**config.mk**
```make
export PLATFORM = asap7
export DESIGN_NAME = alu_issue_ctrl
export DESIGN_NICKNAME = d
export VERILOG_FILES = /design/src/rtl/alu_issue_ctrl.sv
export SDC_FILE = /design/constraint.sdc
export NUM_CORES = 1
export LEC_CHECK = 0
export ABC_AREA = 1
export BUFFER_PORTS_ARGS = -buffer_cell BUFx4_ASAP7_75t_R
export CAP_MARGIN = 15
export CORE_MARGIN = 1.5
export CORE_UTILIZATION = 40
export CORNER = WC
export CTS_BUF_LIST = BUFx4_ASAP7_75t_R
export DETAILED_ROUTE_END_ITERATION = 10
export PLACE_DENSITY_LB_ADDON = 0.3
export SYNTH_ARGS = -nofsm -noshare
export SYNTH_HDL_FRONTEND = slang
export SYNTH_SLANG_ARGS = --single-unit
```
**constraint.sdc**
```tcl
# times in ps, capacitances in fF
create_clock -name clk -period 640 [get_ports clk]
set_input_delay 192 -clock clk [delete_from_list [all_inputs] [get_ports clk]]
set_output_delay 192 -clock clk [all_outputs]
set_load 0.5 [all_outputs]
```
**src/rtl/alu_issue_ctrl.sv**
```systemverilog
// Multi-cycle decode/issue controller for the rv32i_sc ALU: decodes one RV32I instruction,
// holds ALU controls stable for ISSUE_CYCLES, then resolves branches from zero/res_last_bit.
module alu_issue_ctrl #(
  parameter int XLEN         = 32,
  parameter int ISSUE_CYCLES = 1
) (
  input  logic            clk,
  input  logic            rst,
  input  logic            instr_valid,
  output logic            instr_ready,
  input  logic [31:0]     instr,
  output logic [3:0]      alu_ctrl,
  output logic            alu_src,
  output logic [XLEN-1:0] sign_ext,
  output logic [4:0]      rs1_addr,
  output logic [4:0]      rs2_addr,
  output logic [4:0]      rd_addr,
  output logic            alu_op_valid,
  input  logic            zero,
  input  logic            res_last_bit,
  output logic            reg_write,
  output logic            branch_taken,
  output logic            illegal,
  output logic            done
);

  // ALU opcodes, matching the rv32i_control.vh macro values
  localparam logic [3:0] ALU_ADD       = 4'd0;
  localparam logic [3:0] ALU_SUBTRACT  = 4'd1;
  localparam logic [3:0] ALU_AND       = 4'd2;
  localparam logic [3:0] ALU_OR        = 4'd3;
  localparam logic [3:0] ALU_XOR       = 4'd4;
  localparam logic [3:0] ALU_SLTI_CMP  = 4'd5;
  localparam logic [3:0] ALU_SLTIU_CMP = 4'd6;
  localparam logic [3:0] ALU_SLL       = 4'd7;
  localparam logic [3:0] ALU_SRL       = 4'd8;
  localparam logic [3:0] ALU_SRA       = 4'd9;

  localparam logic [6:0] OPC_OP_IMM = 7'b0010011;
  localparam logic [6:0] OPC_OP     = 7'b0110011;
  localparam logic [6:0] OPC_LOAD   = 7'b0000011;
  localparam logic [6:0] OPC_STORE  = 7'b0100011;
  localparam logic [6:0] OPC_BRANCH = 7'b1100011;

  typedef enum logic [1:0] {S_IDLE, S_DECODE, S_ISSUE, S_RESOLVE} state_t;

  state_t      state_q, state_d;
  logic [31:0] instr_q;
  logic        dec_phase_q;
  logic [3:0]  cnt_q;
  logic        reg_write_q, illegal_q, taken_q;
  logic        is_branch_q, br_use_lsb_q, br_inv_q;

  logic [6:0]      opcode, funct7;
  logic [2:0]      funct3;
  logic [XLEN-1:0] imm_i, imm_s, imm_b;
  logic [3:0]      f3_ctrl, d_alu_ctrl;
  logic [XLEN-1:0] d_imm;
  logic            d_alu_src, d_reg_write, d_illegal, d_branch;
  logic            accept, last_issue;

  assign opcode = instr_q[6:0];
  assign funct3 = instr_q[14:12];
  assign funct7 = instr_q[31:25];
  assign imm_i  = {{(XLEN-12){instr_q[31]}}, instr_q[31:20]};
  assign imm_s  = {{(XLEN-12){instr_q[31]}}, instr_q[31:25], instr_q[11:7]};
  assign imm_b  = {{(XLEN-13){instr_q[31]}}, instr_q[31], instr_q[7], instr_q[30:25],
                   instr_q[11:8], 1'b0};

  assign accept     = instr_valid && (state_q == S_IDLE);
  assign last_issue = (state_q == S_ISSUE) && (cnt_q == 4'd1);

  // NOTE: every variable written in a combinational block gets a default first; a path that
  // leaves one unassigned would otherwise infer a latch.
  always_comb begin
    f3_ctrl     = ALU_ADD;
    d_alu_ctrl  = ALU_ADD;
    d_alu_src   = 1'b0;
    d_imm       = '0;
    d_reg_write = 1'b0;
    d_illegal   = 1'b0;
    d_branch    = 1'b0;

    case (funct3)
      3'b000:  f3_ctrl = ALU_ADD;
      3'b001:  f3_ctrl = ALU_SLL;
      3'b010:  f3_ctrl = ALU_SLTI_CMP;
      3'b011:  f3_ctrl = ALU_SLTIU_CMP;
      3'b100:  f3_ctrl = ALU_XOR;
      3'b101:  f3_ctrl = instr_q[30] ? ALU_SRA : ALU_SRL;
      3'b110:  f3_ctrl = ALU_OR;
      default: f3_ctrl = ALU_AND;
    endcase

    case (opcode)
      OPC_OP_IMM: begin
        d_alu_src   = 1'b1;
        d_imm       = imm_i;
        d_reg_write = 1'b1;
        d_alu_ctrl  = f3_ctrl;
        // Shift-immediates reuse funct7 as an encoding field; only bit 30 may be set.
        if (funct3 == 3'b001 && funct7 != 7'h00)                   d_illegal = 1'b1;
        if (funct3 == 3'b101 && (funct7 & 7'b1011111) != 7'h00)    d_illegal = 1'b1;
      end
      OPC_OP: begin
        d_reg_write = 1'b1;
        d_alu_ctrl  = (funct3 == 3'b000 && instr_q[30]) ? ALU_SUBTRACT : f3_ctrl;
        if (!(funct7 == 7'h00 || (funct7 == 7'h20 && (funct3 == 3'b000 || funct3 == 3'b101))))
          d_illegal = 1'b1;
      end
      OPC_LOAD: begin
        d_alu_src   = 1'b1;
        d_imm       = imm_i;
        d_reg_write = 1'b1;
      end
      OPC_STORE: begin
        d_alu_src = 1'b1;
        d_imm     = imm_s;
      end
      OPC_BRANCH: begin
        d_imm    = imm_b;
        d_branch = 1'b1;
        case (funct3)
          3'b000, 3'b001: d_alu_ctrl = ALU_SUBTRACT;
          3'b100, 3'b101: d_alu_ctrl = ALU_SLTI_CMP;
          3'b110, 3'b111: d_alu_ctrl = ALU_SLTIU_CMP;
          default:        d_illegal  = 1'b1;
        endcase
      end
      default: d_illegal = 1'b1;
    endcase

    if (d_illegal) begin
      d_reg_write = 1'b0;
      d_branch    = 1'b0;
    end
  end

  always_comb begin
    state_d = state_q;
    case (state_q)
      S_IDLE:    if (accept) state_d = S_DECODE;
      S_DECODE:  if (dec_phase_q) state_d = illegal_q ? S_RESOLVE : S_ISSUE;
      S_ISSUE:   if (last_issue) state_d = S_RESOLVE;
      default:   state_d = S_IDLE;
    endcase
  end

  // NOTE: sequential state uses non-blocking assignments so every flop samples pre-edge values.
  always_ff @(posedge clk or posedge rst) begin
    if (rst) state_q <= S_IDLE;
    else     state_q <= state_d;
  end

  // DECODE is two cycles: fields are registered in the first, and the regfile reads the
  // presented addresses in the second so operands are settled when ISSUE begins.
  always_ff @(posedge clk or posedge rst) begin
    if (rst) begin
      instr_q      <= '0;
      dec_phase_q  <= 1'b0;
      cnt_q        <= '0;
      alu_ctrl     <= ALU_ADD;
      alu_src      <= 1'b0;
      sign_ext     <= '0;
      rs1_addr     <= '0;
      rs2_addr     <= '0;
      rd_addr      <= '0;
      reg_write_q  <= 1'b0;
      illegal_q    <= 1'b0;
      taken_q      <= 1'b0;
      is_branch_q  <= 1'b0;
      br_use_lsb_q <= 1'b0;
      br_inv_q     <= 1'b0;
    end else begin
      case (state_q)
        S_IDLE: begin
          if (accept) begin
            instr_q     <= instr;
            dec_phase_q <= 1'b0;
          end
        end
        S_DECODE: begin
          dec_phase_q <= 1'b1;
          if (!dec_phase_q) begin
            alu_ctrl     <= d_alu_ctrl;
            alu_src      <= d_alu_src;
            sign_ext     <= d_imm;
            rs1_addr     <= instr_q[19:15];
            rs2_addr     <= instr_q[24:20];
            rd_addr      <= instr_q[11:7];
            reg_write_q  <= d_reg_write;
            illegal_q    <= d_illegal;
            is_branch_q  <= d_branch;
            br_use_lsb_q <= funct3[2];
            br_inv_q     <= funct3[0];
            taken_q      <= 1'b0;
          end else begin
            cnt_q <= 4'(ISSUE_CYCLES);
          end
        end
        S_ISSUE: begin
          cnt_q <= cnt_q - 4'd1;
          if (last_issue)
            taken_q <= is_branch_q & ((br_use_lsb_q ? res_last_bit : zero) ^ br_inv_q);
        end
        default: ;
      endcase
    end
  end

  assign instr_ready  = (state_q == S_IDLE);
  assign alu_op_valid = (state_q == S_ISSUE);
  assign done         = (state_q == S_RESOLVE);
  assign reg_write    = done & reg_write_q;
  assign illegal      = done & illegal_q;
  assign branch_taken = done & taken_q;

endmodule
```
==> summary.txt, run 1 <==
CTS
  – TritonCTS Buffers: 9
  – Deepest level of the CTS H-tree: 3
  – Worst skew pair latency: 92 ps
  – Hold buffers post-CTS: 0
  – Clk buf depth: 2
  – Clock sink total: 78
  – Clock root buffer: BUFx4
  – CTS resizes: 0
  – Post-CTS Setup Bufs: 0
  – CTS tree: done
  – Reg clk slew, reported paths: 35 ps

Global routing
  – M2 global-route usage: 0.1403
  – Vias in the first global route: 3567
  – M4 GRT Util: 0.02235
  – Busiest grt layer: M2
  – Grt total ovfl: 0
  – Largest net degree at the start of global routing: 65
  – Grt M3 use: 0.1158
  – First-pass GRT wire length: 1.818 mm
  – Total Routing Usage GR: 0.06262

Run
  – MaxCap Viol Count: 0

Hold path
  – Hold Path Class: reg -> reg
  – Hold depth: 1

Worst setup path
  – CP required: 448 ps
  – CP max FO: 20
  – CP Launch Type: flip-flop
  – Reg2reg path depth: 6
  – WS Path Type: reg -> out
  – Setup crit end kind: output pin
  – Worst path arrival time: 369 ps
  – R2r setup slk: 136 ps

Floorplanning
  – Top-level port count: 95
  – Die H: 15.02 µm
  – Die area: 225.5 µm²
  – Initial Utilization: 0.4057
  – Row cnt: 44
  – Core ar.: 142.4 µm²
  – Die width: 15.02 µm

STA
  – Worst-Margin Slew: 206.0 ps
  – Final Hold Vio Count: 0
  – Final setup skew: 5.828 ps
  – Tmin final: 560.8 ps
  – Fmax: 1.783 GHz
  – Final period utilization: 0.8763
  – Pins Over Slew Limit: 0
  – Slew headroom: 0.3563
  – TNS Setup: 0 ps
  – RSZ-0062 raised after global routing: false
  – Final setup margin: 79.20 ps
  – Final setup fails: 0

Outcome
  – Outcome: finished clean

Layout
  – P&R area growth vs syn: 24.30%
  – Fillers: 785
  – Area occupied by multi-input gates: 22.02 µm²
  – Final-stage net count: 591
  – Ant diodes: 0
  – Share of cells above drive strength 1: 0.2487
  – Sequential Area: 29.57 µm²

Route
  – M3 routed WL: 514 µm
  – DR pass1 iterations: 2
  – Post-route ant nets: 0
  – DR vias: 3875
  – Vias per std cell: 5.989
  – M4 wire length: 99 µm
  – Wire length on M2: 434 µm
  – Initial DRC Count: 70
  – Drt drc: 0
  – Final WL: 1.117 mm
  – Drt wl/cell: 1.726 µm

Synth
  – Synthesized area: 57.78 µm²
  – Count leader, synth: DFFASRHQNx1
  – Async S/R FF share, synth: 1.000
  – Top cells by area, synth: DFFASRHQNx1 51%, NOR2x1 11%, AO21x1 9.2%, INVx1 4.5%, BUFx2 3.7%
  – Post-synthesis sequential area ratio: 0.5117
  – Synth unique cells: 31
  – Avg Synthesized Cell Area: 0.1427 µm²
  – Synth Warn #: 1
  – Post-synthesis register bit count: 78
  – Area share of the largest cell type after synthesis: 0.5117
  – Synth cell count leaders: 78 x DFFASRHQNx1, 71 x NOR2x1, 61 x AO21x1
  – Largest area contributor in the netlist: DFFASRHQNx1
  – Top FF cell, synth: DFFASRHQNx1
  – Synthesized instance count: 405

Power and ir drop
  – Lkg Pwr: 763.1 nW
  – Pwr dens: 6902 nW/µm²
  – Peak VDD IR: 1.644 mV

Placement
  – Gpl congestion: 0.5104
  – DP Wirelength: 842.9 µm
  – Pre-CTS WS: 139.6 ps
  – Buffers added on ports: 94
-- final timing paths --
path	from	endpoint
setup reg to reg	state_q[1]	sign_ext[0]
max in group asynchronous	rst	instr_q[30]
setup / recovery	sign_ext[30]	sign_ext[21]
hold / removal	sign_ext[5]	sign_ext[5]
hold reg to reg	sign_ext[5]	sign_ext[5]
min in group asynchronous	rst	instr_q[21]
-- cells in the final DEF, fill, tap and decap left out, drive strengths merged --
cell type	n
INV	69
OR2	1
OA21	4
BUF	107
OAI22	7
AO221	4
AND2	11
AO21	61
OR4	1
AND3	3
OR3	8
NOR3	2
AOI21	4
DFFASRHQN	78
TIEHI	78
AOI22	2
NOR2	74
AO32	1
OAI21	13
AO22	1
XOR2	1
NAND3	4
NAND2	25
-- sequential cells by signal (all words and copies together) (netlist names), 2 cells and up --
name / count
instr_q: 32
rs2_addr: 5
alu_ctrl: 4
rs1_addr: 5
rd_addr: 5
cnt_q: 4
state_q: 2
sign_ext: 13
-- through the flow --
stage               instance area, µm²  hold WS, ps  power [mW]  utilization  std cells
finish                           71.82        83.24      0.4957       0.5043        647
detailed placement               70.42        84.26      0.4377       0.4945        631
global route                     71.82        85.59      0.5186       0.5043        647
floorplan                        61.15        79.41      0.3926            -        482
global placement                 70.42        84.42      0.4356       0.4945        631
CTS                              71.82        83.71      0.4992       0.5043        647
-- cell families (layout without fill, tap and decap cells) --
kind of cell / Yosys count / in the layout / share of synthesized area
simple gates: 129 / 129 / 0.2072
other cells: 1 / 78 / 0.0007570
buf+inv: 99 / 176 / 0.1065
flops: 78 / 78 / 0.5117
xor+xnor: 1 / 1 / 0.002776
compound gates: 97 / 97 / 0.1711
-- report_power, final --
part	switching (mW)	leakage, nW	internal (mW)	total [mW]
logic	0.117	572	0.114	0.232
registers	0.0381	169	0.164	0.202
clock network	0.0376	21.5	0.0242	0.0618
-- per-layer routing --
layer	vias up	part of all wire
M7	-	0
M5	0	0.061
M4	76	0.089
M1	1474	-
M6	0	0
M2	2069	0.39
M3	256	0.46
-- area by class of cell --
class	instances	share of cell area
flip-flops and latches	78	0.4117
multi-input cells	227	0.3065
clock inverters	6	0.005278
clock buffers	10	0.01421
tie cells	78	0.04750
inverters	63	0.04080
well taps	88	0.03573
repair buffers	97	0.1382
-- critical path, cell delays in order (launching register included) --
cell and delay [ps]:
DFFASRHQNx1 105, INVx1 94, BUFx4 76
Power figures use the tool's default switching activity.
==> run 2, diff against run 1 <==
--- a/config.mk
+++ b/config.mk
@@ -13,7 +13,9 @@
 export CORNER = WC
 export CTS_BUF_LIST = BUFx4_ASAP7_75t_R
 export DETAILED_ROUTE_END_ITERATION = 10
+export GPL_TIMING_DRIVEN = 0
 export PLACE_DENSITY_LB_ADDON = 0.3
+export REMOVE_ABC_BUFFERS = 1
 export SYNTH_ARGS = -nofsm -noshare
 export SYNTH_HDL_FRONTEND = slang
 export SYNTH_SLANG_ARGS = --single-unit
==> run 2 against run 1 <==
Core utilization is 0.78 points higher. Clock power grew 3%. Total power increased by 1.2%. Clock skew increased by 0.28 ps. Hold slack got worse by 1.2 ps. Die area is the same. Cell count rose by 0.31%.
==> summary.txt, run 2 (same netlist as run 1, synthesis figures left out) <==
Outcome
  – Outcome: finished clean

Global routing
  – Grt total ovfl: 0 (unchanged)
  – Total Routing Usage GR: 0.06244 (-0.0001818)
  – First-pass GRT wire length: 1.822 mm (+0.22%)
  – Largest net degree at the start of global routing: 43 (-34%)
  – Vias in the first global route: 3623 (+1.6%)

CTS
  – CTS resizes: 0 (unchanged)
  – TritonCTS Buffers: 9 (unchanged)
  – Reg clk slew, reported paths: 37 ps (+2 ps)
  – Clock sink total: 78 (unchanged)
  – Hold buffers post-CTS: 0 (unchanged)
  – Clock root buffer: BUFx4
  – CTS tree: done
  – Worst skew pair latency: 94 ps (+2 ps)
  – Deepest level of the CTS H-tree: 3 (unchanged)
  – Clk buf depth: 2 (unchanged)
  – Post-CTS Setup Bufs: 0 (unchanged)

STA
  – TNS Setup: 0 ps (unchanged)
  – Final setup skew: 6.112 ps (+0.2836 ps)
  – Final setup fails: 0 (unchanged)
  – Final Hold Vio Count: 0 (unchanged)
  – Tmin final: 566.3 ps (+5.471 ps)
  – Pins Over Slew Limit: 0 (unchanged)
  – Worst Hold Slack: 82.07 ps (-1.170 ps)
  – RSZ-0062 raised after global routing: false
  – Final period utilization: 0.8848 (+0.008548)
  – Slew headroom: 0.2748 (-0.08156)
  – Worst-Margin Slew: 232.1 ps (+26.10 ps)
  – Fmax: 1.766 GHz (-0.97%)
  – Final setup margin: 73.73 ps (-5.471 ps)

Route
  – Final WL: 1.115 mm (-0.18%)
  – DR pass1 iterations: 3 (+1)
  – Post-route ant nets: 0 (unchanged)
  – Vias per std cell: 5.878 (-1.9%)
  – Drt wl/cell: 1.718 µm (-0.49%)
  – M4 wire length: 102 µm (+3.0%)
  – DR vias: 3815 (-1.5%)
  – Drt drc: 0 (unchanged)
  – Initial DRC Count: 89 (+27%)
  – M3 routed WL: 490 µm (-4.7%)
  – Wire length on M2: 483 µm (+11%)

Power and ir drop
  – Reg power frac: 0.401 (-0.007)
  – Cell-internal power: 0.3062 mW (+1.3%)
  – Peak VDD IR: 1.831 mV (+11%)
  – Lkg Pwr: 797.7 nW (+4.5%)
  – Clock group share of total power: 0.126 (about the same)
  – Net Sw Frac: 0.3877 (-0.0006002)
  – Combinational power share: 0.473 (+0.006)
  – Psw: 0.1944 mW (+1.0%)
  – Post-route total power: 0.5015 mW (+1.2%)
  – Pwr dens: 6876 nW/µm² (-0.37%)

Placement
  – Dpl cells: 633 (+0.32%)
  – DP Wirelength: 837.8 µm (-0.61%)
  – Pre-CTS WS: 83.31 ps (-56.28 ps)
  – DP Area: 71.50 µm² (+1.5%)
  – Gpl congestion: 0.5099 (about the same)
  – Buffers added on ports: 94 (unchanged)

Floorplanning
  – Core ar.: 142.4 µm² (unchanged)
  – Die area: 225.5 µm² (unchanged)
  – Top-level port count: 95 (unchanged)
  – Die H: 15.02 µm (unchanged)
  – Initial Utilization: 0.4057 (unchanged)
  – Row cnt: 44 (unchanged)
  – Die width: 15.02 µm (unchanged)

Layout
  – Final core utilization: 0.5121 (+0.007780)
  – Most common cell after layout, fill and taps aside: BUFx4
  – Share of cells above drive strength 1: 0.2513 (+0.002679)
  – Final-stage net count: 593 (+0.34%)
  – Max FFs per register: 32 (unchanged)
  – Most frequent cells in the layout: 103 x BUFx4, 78 x DFFASRHQNx1, 78 x TIEHIx1
  – Top Registers: instr_q x32, sign_ext x13
  – Post-route cell area: 72.93 µm² (+1.5%)
  – P&R area growth vs syn: 26.22%
  – Biggest register: instr_q
  – Ant diodes: 0 (unchanged)
  – Final std cells w/o fill: 649 (+0.31%)

Worst setup path
  – Worst path arrival time: 374 ps (+5 ps)
  – CP Launch Type: flip-flop
  – WS Path Type: reg -> out
  – CP required: 448 ps (about the same)
  – CP max FO: 20 (unchanged)
  – Setup crit end kind: output pin

Hold path
  – Hold Path Class: reg -> reg

Run
  – MaxCap Viol Count: 0 (unchanged)
==> run 2: metal layers <==
metal | share of wire | vias to the layer above | track usage
M2 | 0.43 | 2093 | 0.1478
M3 | 0.44 | 200 | 0.1098
M5 | 0.034 | 0 | 0.02173
M1 | - | 1478 | -
M6 | 0 | 0 | 0
M7 | 0 | - | 0
M4 | 0.091 | 44 | 0.02963
==> run 2: critical path, stage by stage, from the launching register on <==
cell,delay [ps]
DFFASRHQNx1,108
INVx1,95
BUFx4,76
==> run 2: worst paths after layout <==
check	start	to	slack, ps	depth (start not counted)
min reg2reg	sign_ext[7]	sign_ext[7]	82	1
min	sign_ext[7]	sign_ext[7]	82	1
max in group asynchronous	rst	instr_q[12]	386	4
max	sign_ext[30]	sign_ext[20]	74	2
max reg2reg	state_q[0]	sign_ext[11]	78	7
min in group asynchronous	rst	sign_ext[2]	117	2
==> run 2: area by class of cell <==
| class | count | area, µm² |
|---|---|---|
| clock buffer | 9 | 0.9185 |
| inverter | 63 | 2.945 |
| clock inverter | 7 | 0.5103 |
| sequential | 78 | 29.57 |
| tap | 88 | 2.566 |
| tie | 78 | 3.412 |
| fill | 754 | 69.49 |
| multi-input combinational | 227 | 22.02 |
| timing repair buffer | 99 | 10.99 |
==> run 2: power groups by stage <==
stage	combinational [mW]	clock, mW	sequential, mW
after floorplan	0.172	0	0.200
after global placement	0.230	0	0.204
after detailed placement	0.239	0	0.204
after CTS	0.240	0.0647	0.201
after global routing	0.252	0.0689	0.205
final	0.237	0.0634	0.201
==> run 3, diff against run 2 <==
--- a/config.mk
+++ b/config.mk
@@ -15,6 +15,7 @@
 export DETAILED_ROUTE_END_ITERATION = 10
 export GPL_TIMING_DRIVEN = 0
 export PLACE_DENSITY_LB_ADDON = 0.3
+export RECOVER_POWER = 100
 export REMOVE_ABC_BUFFERS = 1
 export SYNTH_ARGS = -nofsm -noshare
 export SYNTH_HDL_FRONTEND = slang
==> run 3 against run 2 <==
Flip-flop and latch count unchanged. Clock skew barely moved. Sequential share of layout area increased by 0.73 points. Combinational power down 4%. Non-clock buffer count unchanged. Wire length down 0.36%. Sequential power hardly changed.
==> summary.txt, run 3 (same netlist as run 1, synthesis figures left out) <==
Worst setup path
  – Most used cell, CP: AO21x1
  – Crit-path cells: NAND2x1 > NOR2x2 > INVx6 > NOR2x1 > AO21x1 > AO21x1
  – WS Path Type: reg -> reg
  – CP Launch Type: flip-flop
  – Worst path arrival time: 661 ps (+287 ps)
  – CP max-delay cell: DFFASRHQNx1
  – CP max FO: 42 (+110%)
  – Setup crit end kind: flip-flop
  – CP required: 728 ps (+280 ps)
  – Peak per-stage delay on the critical path: 136 ps (+28 ps)
  – R2r setup slk: 67 ps (-11 ps)

Route
  – Vias per std cell: 5.878 (unchanged)
  – Drt wl/cell: 1.712 µm (-0.36%)
  – Initial DRC Count: 58 (-35%)
  – DR pass1 iterations: 3 (unchanged)
  – M3 routed WL: 487 µm (-0.61%)
  – Wire length on M2: 479 µm (-0.83%)
  – Post-route ant nets: 0 (unchanged)
  – DR vias: 3815 (unchanged)
  – M4 wire length: 104 µm (+2.0%)
  – Final WL: 1.111 mm (-0.36%)
  – Drt drc: 0 (unchanged)

Layout
  – Final-stage net count: 593 (unchanged)
  – Max FFs per register: 32 (unchanged)
  – P&R area growth vs syn: 23.97%
  – Fillers: 770 (+2.1%)
  – Most frequent cells in the layout: 103 x BUFx4, 78 x DFFASRHQNx1, 78 x TIEHIx1
  – Top Registers: instr_q x32, sign_ext x13
  – Ant diodes: 0 (unchanged)
  – Most common cell after layout, fill and taps aside: BUFx4
  – Final core utilization: 0.5030 (-0.009111)
  – Share of cells above drive strength 1: 0.2406 (-0.01070)
  – Biggest register: instr_q

Global routing
  – Largest net degree at the start of global routing: 43 (unchanged)
  – First-pass GRT wire length: 1.822 mm (unchanged)
  – Vias in the first global route: 3623 (unchanged)
  – Total Routing Usage GR: 0.06244 (unchanged)
  – Grt total ovfl: 0 (unchanged)

Placement
  – Buffers added on ports: 94 (unchanged)
  – Gpl congestion: 0.5099 (unchanged)
  – DP Wirelength: 837.8 µm (unchanged)

Floorplanning
  – Die width: 15.02 µm (unchanged)
  – Row cnt: 44 (unchanged)
  – Die H: 15.02 µm (unchanged)
  – Initial Utilization: 0.4057 (unchanged)
  – Die area: 225.5 µm² (unchanged)
  – Core ar.: 142.4 µm² (unchanged)
  – Top-level port count: 95 (unchanged)

STA
  – Slew headroom: 0.2755 (+0.0007160)
  – RSZ-0062 raised after global routing: false
  – Fmax: 1.745 GHz (-1.2%)
  – Final setup skew: 6.122 ps (+0.009990 ps)
  – Tmin final: 573.2 ps (+6.901 ps)
  – Final period utilization: 0.8956 (+0.01078)
  – Worst-Margin Slew: 231.8 ps (-0.2294 ps)
  – Final Hold Vio Count: 0 (unchanged)
  – Pins Over Slew Limit: 0 (unchanged)
  – Final setup fails: 0 (unchanged)

CTS
  – Deepest level of the CTS H-tree: 3 (unchanged)
  – CTS resizes: 0 (unchanged)
  – TritonCTS Buffers: 9 (unchanged)
  – Clock sink total: 78 (unchanged)
  – Post-CTS Setup Bufs: 0 (unchanged)
  – Clock root buffer: BUFx4
  – CTS tree: done
  – Clk buf depth: 2 (unchanged)
  – Reg clk slew, reported paths: 36 ps (about the same)
  – Hold buffers post-CTS: 0 (unchanged)
  – Worst skew pair latency: 93 ps (about the same)

Hold path
  – Hold Path Class: reg -> reg

Power and ir drop
  – Pwr dens: 6875 nW/µm² (about the same)
  – Peak VDD IR: 1.791 mV (-2.2%)
  – Lkg Pwr: 756.9 nW (-5.1%)
  – Post-route total power: 0.4925 mW (-1.8%)

Outcome
  – Outcome: finished clean

Run
  – MaxCap Viol Count: 0 (unchanged)
run 3: final cells by class:
| type | instances | area [µm²] | share of cell area |
|---|---|---|---|
| clock inverter | 7 | 0.5103 | 0.007124 |
| timing repair buffer | 99 | 9.958 | 0.1390 |
| tap | 88 | 2.566 | 0.03582 |
| inverter | 63 | 2.872 | 0.04010 |
| tie | 78 | 3.412 | 0.04763 |
| sequential | 78 | 29.57 | 0.4128 |
| clock buffer | 9 | 0.9185 | 0.01282 |
| multi-input combinational | 227 | 21.83 | 0.3047 |
run 3: critical path, delay by kind of cell (launching register included):
kind	cells	cell delay, ps
simple gates	3	245
flops	1	136
buf+inv	1	102
compound gates	2	73
run 3: worst paths after layout:
kind / startpoint / endpoint / cells after the start
min in group asynchronous: rst / sign_ext[2] / 2
worst max register to register: state_q[1] / sign_ext[0] / 6
worst max-delay path: state_q[1] / sign_ext[0] / 6
worst min-delay path: sign_ext[7] / sign_ext[7] / 1
max in group asynchronous: rst / instr_q[17] / 4
worst min register to register: sign_ext[7] / sign_ext[7] / 1
run 3: metrics by stage:
step / setup TNS [ps] / cells / worst slack [ps] / hold slack, ps / instance area, µm²
detailed placement: 0 / 633 / 83.31 / 83.24 / 71.50
finish: 0 / 649 / 66.83 / 82.05 / 71.63
global placement: -4284 / 628 / -58.36 / 82.45 / 70.06
floorplan: 0 / 446 / 88.60 / 79.57 / 57.90
global route: 0 / 649 / 40.41 / 84.79 / 71.63
CTS: 0 / 649 / 65.90 / 82.62 / 72.93
run 3: layer usage:
layer	up-vias	global-route usage	part of all wire
M6	0	0	0
M4	47	0.02963	0.094
M7	-	0	0
M1	1478	-	-
M3	201	0.1098	0.44
M2	2089	0.1478	0.43
M5	0	0.02173	0.035
run 3: report_power, final:
part | internal (mW) | switching (mW) | leakage, nW
registers | 0.164 | 0.0365 | 169
logic | 0.113 | 0.115 | 565
clock network | 0.0233 | 0.0399 | 22.3
